===== src/rtl/mem_master_pkg.sv =====
// rtl/mem_master_pkg.sv - shared types and default geometry for the memory initiator
package mem_master_pkg;

   localparam int DEF_WORD_SIZE = 32;
   localparam int DEF_ADDR_W    = 8;
   localparam int DEF_LEN_W     = 3;

   typedef enum logic [1:0] {
      ST_IDLE = 2'd0,
      ST_RD   = 2'd1,
      ST_WR   = 2'd2
   } state_t;

endpackage


===== src/rtl/mem_addr_gen.sv =====
// rtl/mem_addr_gen.sv - burst address/beat counter; MEM_MASTER_BURST_EN builds the remaining count
module mem_addr_gen
   import mem_master_pkg::*;
#(
   parameter int ADDR_W = DEF_ADDR_W,
   parameter int LEN_W  = DEF_LEN_W
) (
   input  logic              clk,
   input  logic              rst,
   input  logic              load,
   input  logic              step,
   input  logic [ADDR_W-1:0] load_addr,
   input  logic [LEN_W-1:0]  load_len,
   output logic [ADDR_W-1:0] cur_addr,
   output logic              last
);

   // Address wraps naturally at 2^ADDR_W.
   always_ff @(posedge clk) begin
      if (rst)
         cur_addr <= '0;
      else if (load)
         cur_addr <= load_addr;
      else if (step)
         cur_addr <= cur_addr + ADDR_W'(1);
   end

`ifdef MEM_MASTER_BURST_EN
   logic [LEN_W-1:0] remaining;

   always_ff @(posedge clk) begin
      if (rst)
         remaining <= '0;
      else if (load)
         remaining <= load_len;
      else if (step)
         remaining <= remaining - LEN_W'(1);
   end

   assign last = (remaining == '0);
`else
   // Single-word requests only: the length field is dropped.
   logic unused_len;
   assign unused_len = ^load_len;
   assign last       = 1'b1;
`endif

endmodule


===== src/rtl/mem_master.sv =====
// rtl/mem_master.sv - initiator driving the single-port word memory; bursts enabled by MEM_MASTER_BURST_EN
module mem_master
   import mem_master_pkg::*;
#(
   parameter int WORD_SIZE = DEF_WORD_SIZE,
   parameter int ADDR_W    = DEF_ADDR_W,
   parameter int LEN_W     = DEF_LEN_W
) (
   input  logic                 clk,
   input  logic                 rst,
   input  logic                 req_valid,
   output logic                 req_ready,
   input  logic                 req_write,
   input  logic [ADDR_W-1:0]    req_addr,
   input  logic [LEN_W-1:0]     req_len,
   input  logic                 wd_valid,
   output logic                 wd_ready,
   input  logic [WORD_SIZE-1:0] wd_data,
   output logic                 rd_valid,
   input  logic                 rd_ready,
   output logic [WORD_SIZE-1:0] rd_data,
   output logic                 rd_last,
   output logic                 wr_done,
   output logic                 mem_write,
   output logic [ADDR_W-1:0]    mem_address,
   output logic [WORD_SIZE-1:0] mem_data_in,
   input  logic [WORD_SIZE-1:0] mem_data_out
);

   state_t              state, next_state;
   logic                load, step, capture, wr_beat, last;
   logic [ADDR_W-1:0]   cur_addr;

   mem_addr_gen #(.ADDR_W(ADDR_W), .LEN_W(LEN_W)) u_addr_gen (
      .clk       (clk),
      .rst       (rst),
      .load      (load),
      .step      (step),
      .load_addr (req_addr),
      .load_len  (req_len),
      .cur_addr  (cur_addr),
      .last      (last)
   );

   always_ff @(posedge clk) begin
      if (rst)
         state <= ST_IDLE;
      else
         state <= next_state;
   end

   always_comb begin
      next_state = state;
      req_ready  = 1'b0;
      wd_ready   = 1'b0;
      load       = 1'b0;
      step       = 1'b0;
      capture    = 1'b0;
      wr_beat    = 1'b0;
      case (state)
         ST_IDLE: begin
            req_ready = 1'b1;
            if (req_valid) begin
               load       = 1'b1;
               next_state = req_write ? ST_WR : ST_RD;
            end
         end
         ST_RD: begin
            // Capture only when the output register is free or being drained.
            if (!rd_valid || rd_ready) begin
               capture = 1'b1;
               step    = 1'b1;
               if (last)
                  next_state = ST_IDLE;
            end
         end
         ST_WR: begin
            wd_ready = 1'b1;
            if (wd_valid) begin
               wr_beat = 1'b1;
               step    = 1'b1;
               if (last)
                  next_state = ST_IDLE;
            end
         end
         default: next_state = ST_IDLE;
      endcase
   end

   assign mem_write   = wr_beat && !rst;
   assign mem_address = cur_addr;
   assign mem_data_in = mem_write ? wd_data : '0;

   always_ff @(posedge clk) begin
      if (rst) begin
         rd_valid <= 1'b0;
         rd_last  <= 1'b0;
         rd_data  <= '0;
         wr_done  <= 1'b0;
      end else begin
         wr_done <= wr_beat && last;
         if (capture) begin
            rd_data  <= mem_data_out;
            rd_valid <= 1'b1;
            rd_last  <= last;
         end else if (rd_ready) begin
            rd_valid <= 1'b0;
            rd_last  <= 1'b0;
         end
      end
   end

endmodule

===== config.mk =====
export PLATFORM = ihp-sg13g2
export DESIGN_NAME = mem_master
export DESIGN_NICKNAME = d
export VERILOG_FILES = /design/src/rtl/mem_master_pkg.sv /design/src/rtl/mem_addr_gen.sv /design/src/rtl/mem_master.sv
export SDC_FILE = /design/constraint.sdc
export NUM_CORES = 1
export LEC_CHECK = 0
export ABC_CLOCK_PERIOD_IN_PS = 1160
export BUFFER_PORTS_ARGS = -buffer_cell sg13g2_buf_2
export CORE_ASPECT_RATIO = 0.6
export CORE_UTILIZATION = 28
export DETAILED_ROUTE_END_ITERATION = 10
export GPL_ROUTABILITY_DRIVEN = 0
export GPL_TIMING_DRIVEN = 0
export SYNTH_ARGS = -nofsm -noshare
export SYNTH_HDL_FRONTEND = slang
export SYNTH_SLANG_ARGS = --single-unit

===== constraint.sdc =====
create_clock -name clk -period 1.16 [get_ports clk]
set_clock_uncertainty 0.1 [all_clocks]
set_input_delay 0.058 -clock clk [delete_from_list [all_inputs] [get_ports clk]]
set_output_delay 0.058 -clock clk [all_outputs]
set_load 0.05 [all_outputs]

==> results of run 1 <==
-- state kept, by name (all words and copies together) (netlist names) --
| name | count |
|---|---|
| u_addr_gen.cur_addr | 8 |
| wr_done | 1 |
| rd_last | 1 |
| state | 2 |
| rd_data | 32 |
-- per-stage QoR --
step / setup slack, ns / setup TNS, ns
6_report: -0.111 / -2.95
5_1_grt: -0.183 / -5.95
4_1_cts: -0.0976 / -2.76
3_5_place_dp: -0.291 / -8.31
3_3_place_gp: -0.0475 / -0.307
2_1_floorplan: 0.000787 / 0
-- worst reg2reg max path, stage by stage (launching register included) --
cell and delay (ns):
dfrbpq_2 0.20, nand3b_1 0.17, buf_1 0.11, o21ai_1 0.08, buf_8 0.13, buf_16 0.07, nand3_1 0.08, a221oi_1 0.15
-- cell usage in the layout (no fill, tap or decap), drive strengths merged, types with 4 or more instances in the layout --
| master | instances |
|---|---|
| dfrbpq | 44 |
| nor2 | 10 |
| and2 | 34 |
| nor3 | 6 |
| nand3 | 6 |
| buf | 215 |
| tiehi | 44 |
| a221oi | 6 |
| dlygate4sd3 | 39 |
| inv | 8 |
| nand2 | 67 |
| a21oi | 35 |
| and4 | 4 |
| o21ai | 9 |
-- how the worst max path moves through the flow --
stage / end / slack, ns
global route: mem_data_in[5] / -0.18
finish: mem_data_in[14] / -0.11
global placement: u_addr_gen.cur_addr[3]$_SDFFE_PP0P_ / -0.05
detailed placement: u_addr_gen.cur_addr[4]$_SDFFE_PP0P_ / -0.29
CTS: mem_data_in[8] / -0.1
floorplan: u_addr_gen.cur_addr[7]$_SDFFE_PP0P_ / 0.0008
-- report_power, final --
part           internal, mW  switching [mW]  total (mW)
registers              2.14          0.0325        2.17
clock network         0.610           0.414        1.02
logic                 0.289           0.320       0.610
-- final cells by class --
cell class,instances,area [um^2]
clock inverter,4,21.8
timing repair buffer,227,2940
tie,44,319
sequential,44,2160
buffer,15,136
fill,779,6400
inverter,4,21.8
clock buffer,12,234
multi-input combinational,191,1740
-- per-layer routing --
metal,GRT usage,up-vias
Metal3,0.138,45
Metal1,-,1413
Metal2,0.174,1193
Metal4,0.00463,0
Metal5,0,-
-- kinds of logic (layout without fill, tap and decap cells) --
group / after synthesis / in the layout / synth area share
AO/OA/AOI/OAI: 52 / 52 / 0.127
XOR/XNOR: 1 / 1 / 0.00362
buffers and inverters: 19 / 262 / 0.0380
flip-flops: 44 / 44 / 0.537
other: 1 / 44 / 0.00181
AND/OR/NAND/NOR: 138 / 138 / 0.293
-- repair_timing --
action	4_1_cts	5_1_grt
hold endpoints to repair	40	0
hold buffers	39	0
pin swaps	31	15
resized for setup	83	30
setup buffers	16	3
setup endpoints to repair	64	64
==> flow_summary.json, run 1 <==
{
  "outcome": "finished with violations",
  "synthesis.area_um2": 4010,
  "hold_start": "req_addr[4]",
  "final.period_utilization": 1.10,
  "crit_top_cell": "buf_2",
  "slowest_delay_ns": 0.20,
  "antenna_found_initial": 0,
  "totalWireLength_um": 14300,
  "crit_path_end_kind": "output port",
  "grt_pass1_vias": 2875,
  "drtPass1Iterations": 4,
  "p_per_area_nw_per_um2": 502,
  "initial_core_util": 0.287,
  "placed_cells": 469,
  "synth.top_cells.by_count": "nand2_1 (66), dfrbpq_1 (44), a21oi_1 (35), and2_1 (34), buf_1 (11)",
  "crit_slowest_cell": "dfrbpq_2",
  "startpoint_type": "register",
  "htree_levels": 3,
  "fin_ws_ns": -0.111,
  "grt_max_degree": 9,
  "crit_type": "reg2out",
  "hold_end": "u_addr_gen.cur_addr[4]$_SDFFE_PP0P_",
  "synthCells": 255,
  "numCtsBuffers": 9,
  "arrival_ns": 1.11,
  "path_delay_family": "simple AND/OR/NAND/NOR gates",
  "cts_sinks": 44,
  "r2r-end": "u_addr_gen.cur_addr[4]$_SDFFE_PP0P_",
  "cts_buffer_depth": 2,
  "drc_errors": 0,
  "timing.rr.start": "state[0]$_SDFFE_PP0P_",
  "relSlewSlack": 0.925,
  "hp-class": "in2reg",
  "hold_violations": 0,
  "vias_per_cell": 4.90,
  "wl_metal3_um": 7040,
  "hpwl_um": 10300,
  "syn_to_final_growth_pct": 88.7,
  "grt_util_all_layers": 0.0780,
  "io_pins": 159,
  "metal4WireLength_um": 306,
  "ys_seq_elements": 44,
  "violations": "setup timing",
  "tritoncts": "built",
  "crit_buf_inv": 3,
  "finalNonFillerCells": 541,
  "power.leakage_nw": 472,
  "postPlaceCellArea_um2": 5860,
  "port_buffers": 155,
  "tap_cells": 0,
  "grt_pass1_wl_um": 20800,
  "die_area_um2": 24200,
  "synth-main-ff-cell": "dfrbpq_1",
  "fp-row-count": 24,
  "path_clk_slew_ns": 0.03,
  "drv_fanout": 0,
  "yosys-top-cells-area": "dfrbpq_1 (54%), nand2_1 (12%), a21oi_1 (7.9%), and2_1 (7.7%), a221oi_1 (2.2%)",
  "cp_cell_sequence": "nand3b_1, nor2_2, buf_2, buf_2, and2_1, buf_8",
  "power.total_mw": 3.80,
  "path_depth": 6,
  "ys_seq_area_frac": 0.537,
  "yosysMostFrequentCell": "nand2_1",
  "vdd_ir_drop_max_v": 0.00718,
  "synth_cell_type_count": 27,
  "post-route-util": 0.542,
  "fmax_ghz": 0.787,
  "die_y_um": 128,
  "antenna_left": 0,
  "die_w_um": 190,
  "r2r_slack_ns": -0.08,
  "synth_top_area_frac": 0.537,
  "drive_above_1_share": 0.396,
  "nets": 617,
  "critPathRequiredTime_ns": 1.00,
  "rsz0062_at_grt": "true",
  "fin_hold_ws_ns": 0.0209,
  "root_buffer": "buf_8",
  "slew_viol_final": 0,
  "worst_slew_pin_slew_ns": 0.187,
  "synth_top_area_cell": "dfrbpq_1",
  "maxCapViolations": 0,
  "reg2regPathDepth": 7,
  "insertion_delay_ns": 0.17,
  "final_cell_area_um2": 7580,
  "gr-total-overflow": 0,
  "core-area_um2": 14000,
  "routedWlPerCell_um": 26.4,
  "crit_start": "state[0]$_SDFFE_PP0P_",
  "vias": 2651,
  "antenna_cells": 0,
  "yosysWarningCount": 1,
  "avgSynthCellArea_um2": 15.7,
  "min_period_ns": 1.27,
  "crit_path_max_fanout": 5,
  "wl_metal2_um": 6920,
  "drt_iter0_markers": 138,
  "setup_viol": 37,
  "whs_path_depth": 3,
  "top_layer": "Metal4"
}
Power figures use the tool's default switching activity.
==> run 2: changes to the inputs <==
--- a/config.mk
+++ b/config.mk
@@ -12,6 +12,7 @@
 export DETAILED_ROUTE_END_ITERATION = 10
 export GPL_ROUTABILITY_DRIVEN = 0
 export GPL_TIMING_DRIVEN = 0
+export SKIP_CTS_REPAIR_TIMING = 1
 export SYNTH_ARGS = -nofsm -noshare
 export SYNTH_HDL_FRONTEND = slang
 export SYNTH_SLANG_ARGS = --single-unit
==> run 2 against run 1 <==
Net effect: the run still ends with setup timing unresolved; final area rose by 1.3%; power rose by 0.24%; first-iteration DRC count fell by 13%; sequential power barely moved; die area did not move; via count rose by 0.49%; cell count rose by 0.55%; sequential share of layout area fell by 0.36 points; non-clock buffer count rose by 3; critical path depth did not move; utilization rose by 0.69 points; register-to-register slack got worse by 0.03 ns.
==> flow_summary.json, run 2 (synthesis results as in run 1) <==
{
  "outcome": "finished with violations",
  "violations": "setup timing",
  "final_common_cell": "buf_2",
  "critPathRequiredTime_ns": 1.00,
  "finalNonFillerCells": 544,
  "initial_core_util": 0.287,
  "placed_cells": 469,
  "fin_ws_ns": -0.125,
  "p_clk_frac": 0.269,
  "antenna_cells": 0,
  "reg2regPathDepth": 8,
  "port_buffers": 155,
  "core-area_um2": 14000,
  "drc_errors": 0,
  "routedWlPerCell_um": 26.0,
  "die_y_um": 128,
  "drv_fanout": 0,
  "root_buffer": "buf_8",
  "crit_path_max_fanout": 7,
  "final_cell_mix": "buf_2 (132), nand2_1 (57), buf_8 (48), tiehi (44), dfrbpq_1 (40)",
  "io_pins": 159,
  "die_w_um": 190,
  "vias": 2664,
  "swShare": 0.203,
  "final.period_utilization": 1.11,
  "hold_violations": 0,
  "vdd_ir_drop_max_v": 0.0121,
  "min_period_ns": 1.29,
  "crit_path_end_kind": "output port",
  "crit_type": "reg2out",
  "cp-endpoint": "mem_data_in[25]",
  "grt_pass1_wl_um": 17800,
  "numCtsBuffers": 9,
  "tap_cells": 0,
  "top_register": "rd_data",
  "drtPass1Iterations": 4,
  "syn_to_final_growth_pct": 91.1,
  "combPwrFrac": 0.162,
  "insertion_delay_ns": 0.17,
  "antenna_left": 0,
  "vias_per_cell": 4.90,
  "wl_metal3_um": 7130,
  "hold_start": "req_addr[3]",
  "worst_slew_pin_slew_ns": 0.200,
  "cts_sinks": 44,
  "totalWireLength_um": 14200,
  "hpwl_um": 10300,
  "grt_max_degree": 9,
  "relSlewSlack": 0.920,
  "largest_reg_flops": 32,
  "rsz0062_at_grt": "true",
  "fp-row-count": 24,
  "fmax_ghz": 0.778,
  "fill_cells": 768,
  "arrival_ns": 1.13,
  "nets": 620,
  "timing.rr.start": "state[1]$_SDFFE_PP0P_",
  "drt_iter0_markers": 120,
  "drive_above_1_share": 0.401,
  "gr-total-overflow": 0,
  "hp-class": "in2reg",
  "path_clk_slew_ns": 0.03,
  "fin_tns_setup_ns": -3.30,
  "p_seq_frac": 0.569,
  "grt_pass1_vias": 2525,
  "maxCapViolations": 0,
  "wl_metal2_um": 6780,
  "setup_viol": 36,
  "grt_util_all_layers": 0.0667,
  "r2r_slack_ns": -0.11,
  "antenna_found_initial": 0,
  "power.internal_mw": 3.04,
  "startpoint_type": "register",
  "r2r-end": "u_addr_gen.cur_addr[7]$_SDFFE_PP0P_",
  "fin_hold_ws_ns": 0.00512,
  "htree_levels": 3,
  "cts_buffer_depth": 2,
  "reg_top3": "rd_data: 32 flops, u_addr_gen.cur_addr: 8 flops, state: 2 flops",
  "power.total_mw": 3.81,
  "crit_start": "state[1]$_SDFFE_PP0P_",
  "p_per_area_nw_per_um2": 497,
  "power_switching_mw": 0.773,
  "tritoncts": "built",
  "slew_viol_final": 0,
  "metal4WireLength_um": 241,
  "power.leakage_nw": 470,
  "die_area_um2": 24200,
  "pre_cts_ws_ns": -0.291
}
[run 2: changes by cell type in the layout (fill, tap and decap cells not counted), moves of 8 or more]
cell     change
and2_2       -8
nand2_1      -8
nand2_2      +8
and2_1       +8
[run 2: layer usage]
layer	part of all wire	track usage	up-vias
Metal5	0	0	-
Metal4	0.017	0	0
Metal2	0.48	0.138	1206
Metal1	-	-	1420
Metal3	0.50	0.129	38
[run 2: through the flow]
| step | area [um^2] | util |
|---|---|---|
| after floorplan | 4330 | - |
| after global placement | 5740 | 0.411 |
| after detailed placement | 5860 | 0.419 |
| after CTS | 6110 | 0.437 |
| after global routing | 7670 | 0.549 |
| final | 7670 | 0.549 |
[run 2: worst max-delay path, stage by stage, from the launching register on]
cell	delay, ns
dfrbpq_2	0.22
nand3b_1	0.16
nor2_2	0.14
buf_2	0.12
buf_2	0.09
and2_1	0.11
buf_8	0.10
[run 2: power groups by stage]
| stage | clock, mW | sequential [mW] | combinational, mW |
|---|---|---|---|
| finish | 1.03 | 2.17 | 0.616 |
| global route | 1.11 | 2.17 | 0.658 |
| CTS | 1.05 | 2.17 | 0.453 |
| detailed placement | 0 | 2.19 | 0.453 |
| global placement | 0 | 2.19 | 0.436 |
| floorplan | 0 | 2.28 | 0.157 |
[run 2: layout make-up]
cell class	instances	area, um^2	share of cell area
repair buffers	230	2950	0.385
flip-flops and latches	44	2160	0.282
multi-input cells	191	1790	0.233
tie cells	44	319	0.0416
clock buffers	12	234	0.0305
plain buffers	15	172	0.0225
clock inverters	4	21.8	0.00284
inverters	4	21.8	0.00284
[run 2: how the worst min path moves through the flow]
| stage | end | slack, ns | cells after the start |
|---|---|---|---|
| 2_1_floorplan | u_addr_gen.cur_addr[0]$_SDFFE_PP0P_ | 0.06 | 2 |
| 5_1_grt | u_addr_gen.cur_addr[5]$_SDFFE_PP0P_ | 0.002 | 3 |
| 4_1_cts | rd_data[23]$_SDFFE_PP0P_ | -0.06 | 3 |
| 6_report | u_addr_gen.cur_addr[3]$_SDFFE_PP0P_ | 0.005 | 3 |
| 3_3_place_gp | rd_data[1]$_SDFFE_PP0P_ | 0.13 | 3 |
| 3_5_place_dp | rd_data[1]$_SDFFE_PP0P_ | 0.13 | 3 |
==> run 3: changes to the inputs <==
--- a/config.mk
+++ b/config.mk
@@ -5,13 +5,13 @@
 export SDC_FILE = /design/constraint.sdc
 export NUM_CORES = 1
 export LEC_CHECK = 0
-export ABC_CLOCK_PERIOD_IN_PS = 1160
+export ABC_CLOCK_PERIOD_IN_PS = 1200
 export BUFFER_PORTS_ARGS = -buffer_cell sg13g2_buf_2
-export CORE_ASPECT_RATIO = 0.6
-export CORE_UTILIZATION = 28
+export CORE_UTILIZATION = 44
 export DETAILED_ROUTE_END_ITERATION = 10
 export GPL_ROUTABILITY_DRIVEN = 0
 export GPL_TIMING_DRIVEN = 0
+export PLACE_DENSITY = 0.81
 export SKIP_CTS_REPAIR_TIMING = 1
 export SYNTH_ARGS = -nofsm -noshare
 export SYNTH_HDL_FRONTEND = slang
==> constraint.sdc (replaced) <==
create_clock -name clk -period 1.2 [get_ports clk]
set_clock_uncertainty 0.1 [all_clocks]
set_input_delay 0.06 -clock clk [delete_from_list [all_inputs] [get_ports clk]]
set_output_delay 0.06 -clock clk [all_outputs]
set_load 0.05 [all_outputs]
==> run 3 against run 2 <==
Net effect: critical path depth unchanged; clock power decreased by 39%; sequential share of layout area increased by 0.75 points; count of clock-buffer cells in the layout decreased by 3; highest routed layer unchanged; critical endpoint is now mem_data_in[15]; non-clock buffer count increased by 4; combinational power decreased by 5.0%; utilization increased by 32 points; first-iteration DRC count increased by 59%; the flow finishes with violations (hold timing, setup timing); register-to-register slack improved by 0.02 ns; sequential power decreased by 4%.
==> flow_summary.json, run 3 (synthesis results as in run 1) <==
{
  "outcome": "finished with violations",
  "violations": "hold timing, setup timing",
  "finalNonFillerCells": 545,
  "rsz0062_at_grt": "true",
  "power.leakage_nw": 156,
  "seq_area_um2": 2160,
  "setup_viol": 52,
  "drv_fanout": 0,
  "final_common_cell": "buf_2",
  "root_buffer": "buf_4",
  "hp-class": "in2reg",
  "crit_slowest_cell": "dfrbpq_2",
  "wl_metal2_um": 7250,
  "grt_pass1_vias": 2485,
  "post-route-util": 0.865,
  "htree_levels": 3,
  "largest_reg_flops": 32,
  "gr-total-overflow": 0,
  "hold_violations": 1,
  "slew_viol_final": 0,
  "combPwrFrac": 0.177,
  "die_w_um": 131,
  "crit_path_max_fanout": 8,
  "p_clk_frac": 0.190,
  "power_switching_mw": 0.683,
  "maxCapViolations": 0,
  "initial_core_util": 0.465,
  "placed_cells": 469,
  "top_register": "rd_data",
  "port_buffers": 155,
  "grt_max_degree": 9,
  "antenna_found_initial": 0,
  "die_y_um": 131,
  "relSlewSlack": 0.921,
  "drt_iter0_markers": 191,
  "power.internal_mw": 2.62,
  "metal4WireLength_um": 680,
  "antenna_cells": 0,
  "drive_above_1_share": 0.363,
  "syn_to_final_growth_pct": 85.9,
  "fill_cells": 290,
  "drc_errors": 0,
  "crit_type": "reg2out",
  "tritoncts": "built",
  "path_delay_family": "simple AND/OR/NAND/NOR gates",
  "fmax_ghz": 0.755,
  "die_area_um2": 17000,
  "grt_util_all_layers": 0.0901,
  "p_seq_frac": 0.633,
  "p_per_area_nw_per_um2": 442,
  "multi_input_area_um2": 1720,
  "fin_hold_ws_ns": -0.0165,
  "vias": 2852,
  "swShare": 0.207,
  "numCtsBuffers": 9,
  "reg_top3": "rd_data: 32 flops, u_addr_gen.cur_addr: 8 flops, state: 2 flops",
  "cts_sinks": 44,
  "vdd_ir_drop_max_v": 0.00652,
  "tap_cells": 0,
  "hpwl_um": 9770,
  "routedWlPerCell_um": 26.4,
  "worst_slew_pin_slew_ns": 0.198,
  "final.period_utilization": 1.10,
  "critPathRequiredTime_ns": 1.04,
  "core-area_um2": 8620,
  "wl_metal3_um": 6490,
  "fin_ws_ns": -0.124,
  "path_clk_slew_ns": 0.04,
  "pre_cts_ws_ns": -0.205,
  "totalWireLength_um": 14400,
  "crit_path_end_kind": "output port",
  "min_period_ns": 1.32,
  "slowest_delay_ns": 0.21,
  "fp-row-count": 24,
  "crit_buf_inv": 3,
  "io_pins": 159,
  "startpoint_type": "register",
  "nets": 624,
  "vias_per_cell": 5.23,
  "antenna_left": 0,
  "final_cell_mix": "buf_2 (131), nand2_1 (65), tiehi (44), dlygate4sd3_1 (43), dfrbpq_1 (42)",
  "cts_buffer_depth": 2,
  "drtPass1Iterations": 4,
  "cp_cell_sequence": "nand3b_1, nor2_2, buf_2, buf_4, and2_2, buf_8",
  "grt_pass1_wl_um": 17100,
  "insertion_delay_ns": 0.22,
  "arrival_ns": 1.16,
  "top_layer": "Metal4"
}
run 3: final timing paths:
kind                      startpoint                             endpoint  slack [ns]  depth (start not counted)
min reg2reg  rd_data[4]$_SDFFE_PP0P_              rd_data[4]$_SDFFE_PP0P_        0.20                          2
max reg2reg    state[1]$_SDFFE_PP0P_  u_addr_gen.cur_addr[4]$_SDFFE_PP0P_       -0.09                          7
min                         rd_ready                state[0]$_SDFFE_PP0P_       -0.02                          4
max            state[0]$_SDFFE_PP0P_                      mem_data_in[15]       -0.12                          6
run 3: layout make-up:
class                      instances  share of cell area
timing repair buffer             234               0.396
sequential                        44               0.289
multi-input combinational        191               0.230
tie                               44              0.0428
buffer                            15              0.0178
clock buffer                       9              0.0175
clock inverter                     4             0.00292
inverter                           4             0.00292
run 3: through the flow:
step                power [mW]  instance area (um^2)  TNS, ns
CTS                       3.16                  6000   -12.77
global route              3.41                  7460    -8.32
detailed placement        2.54                  5850    -4.34
floorplan                 2.35                  4330        0
global placement          2.52                  5740  -0.0193
finish                    3.30                  7460    -3.17
run 3: per-layer routing:
metal   track usage  vias up
Metal5            0        -
Metal3        0.157      106
Metal4     0.000822        0
Metal2        0.209     1326
Metal1            -     1420
run 3: power by group through the flow:
stage               clock, mW  sequential, mW  combinational (mW)
finish                  0.626            2.09               0.585
global route            0.698            2.09               0.619
global placement            0            2.11               0.414
CTS                     0.644            2.09               0.432
floorplan                   0            2.20               0.152
detailed placement          0            2.11               0.431
run 3: worst register-to-register path, stage delays in order (launching register included):
cell and delay [ns]:
dfrbpq_2 0.21, buf_2 0.08, nand2b_2 0.12, o21ai_1 0.20, buf_8 0.13, buf_16 0.07
nand3_1 0.09, a221oi_1 0.15
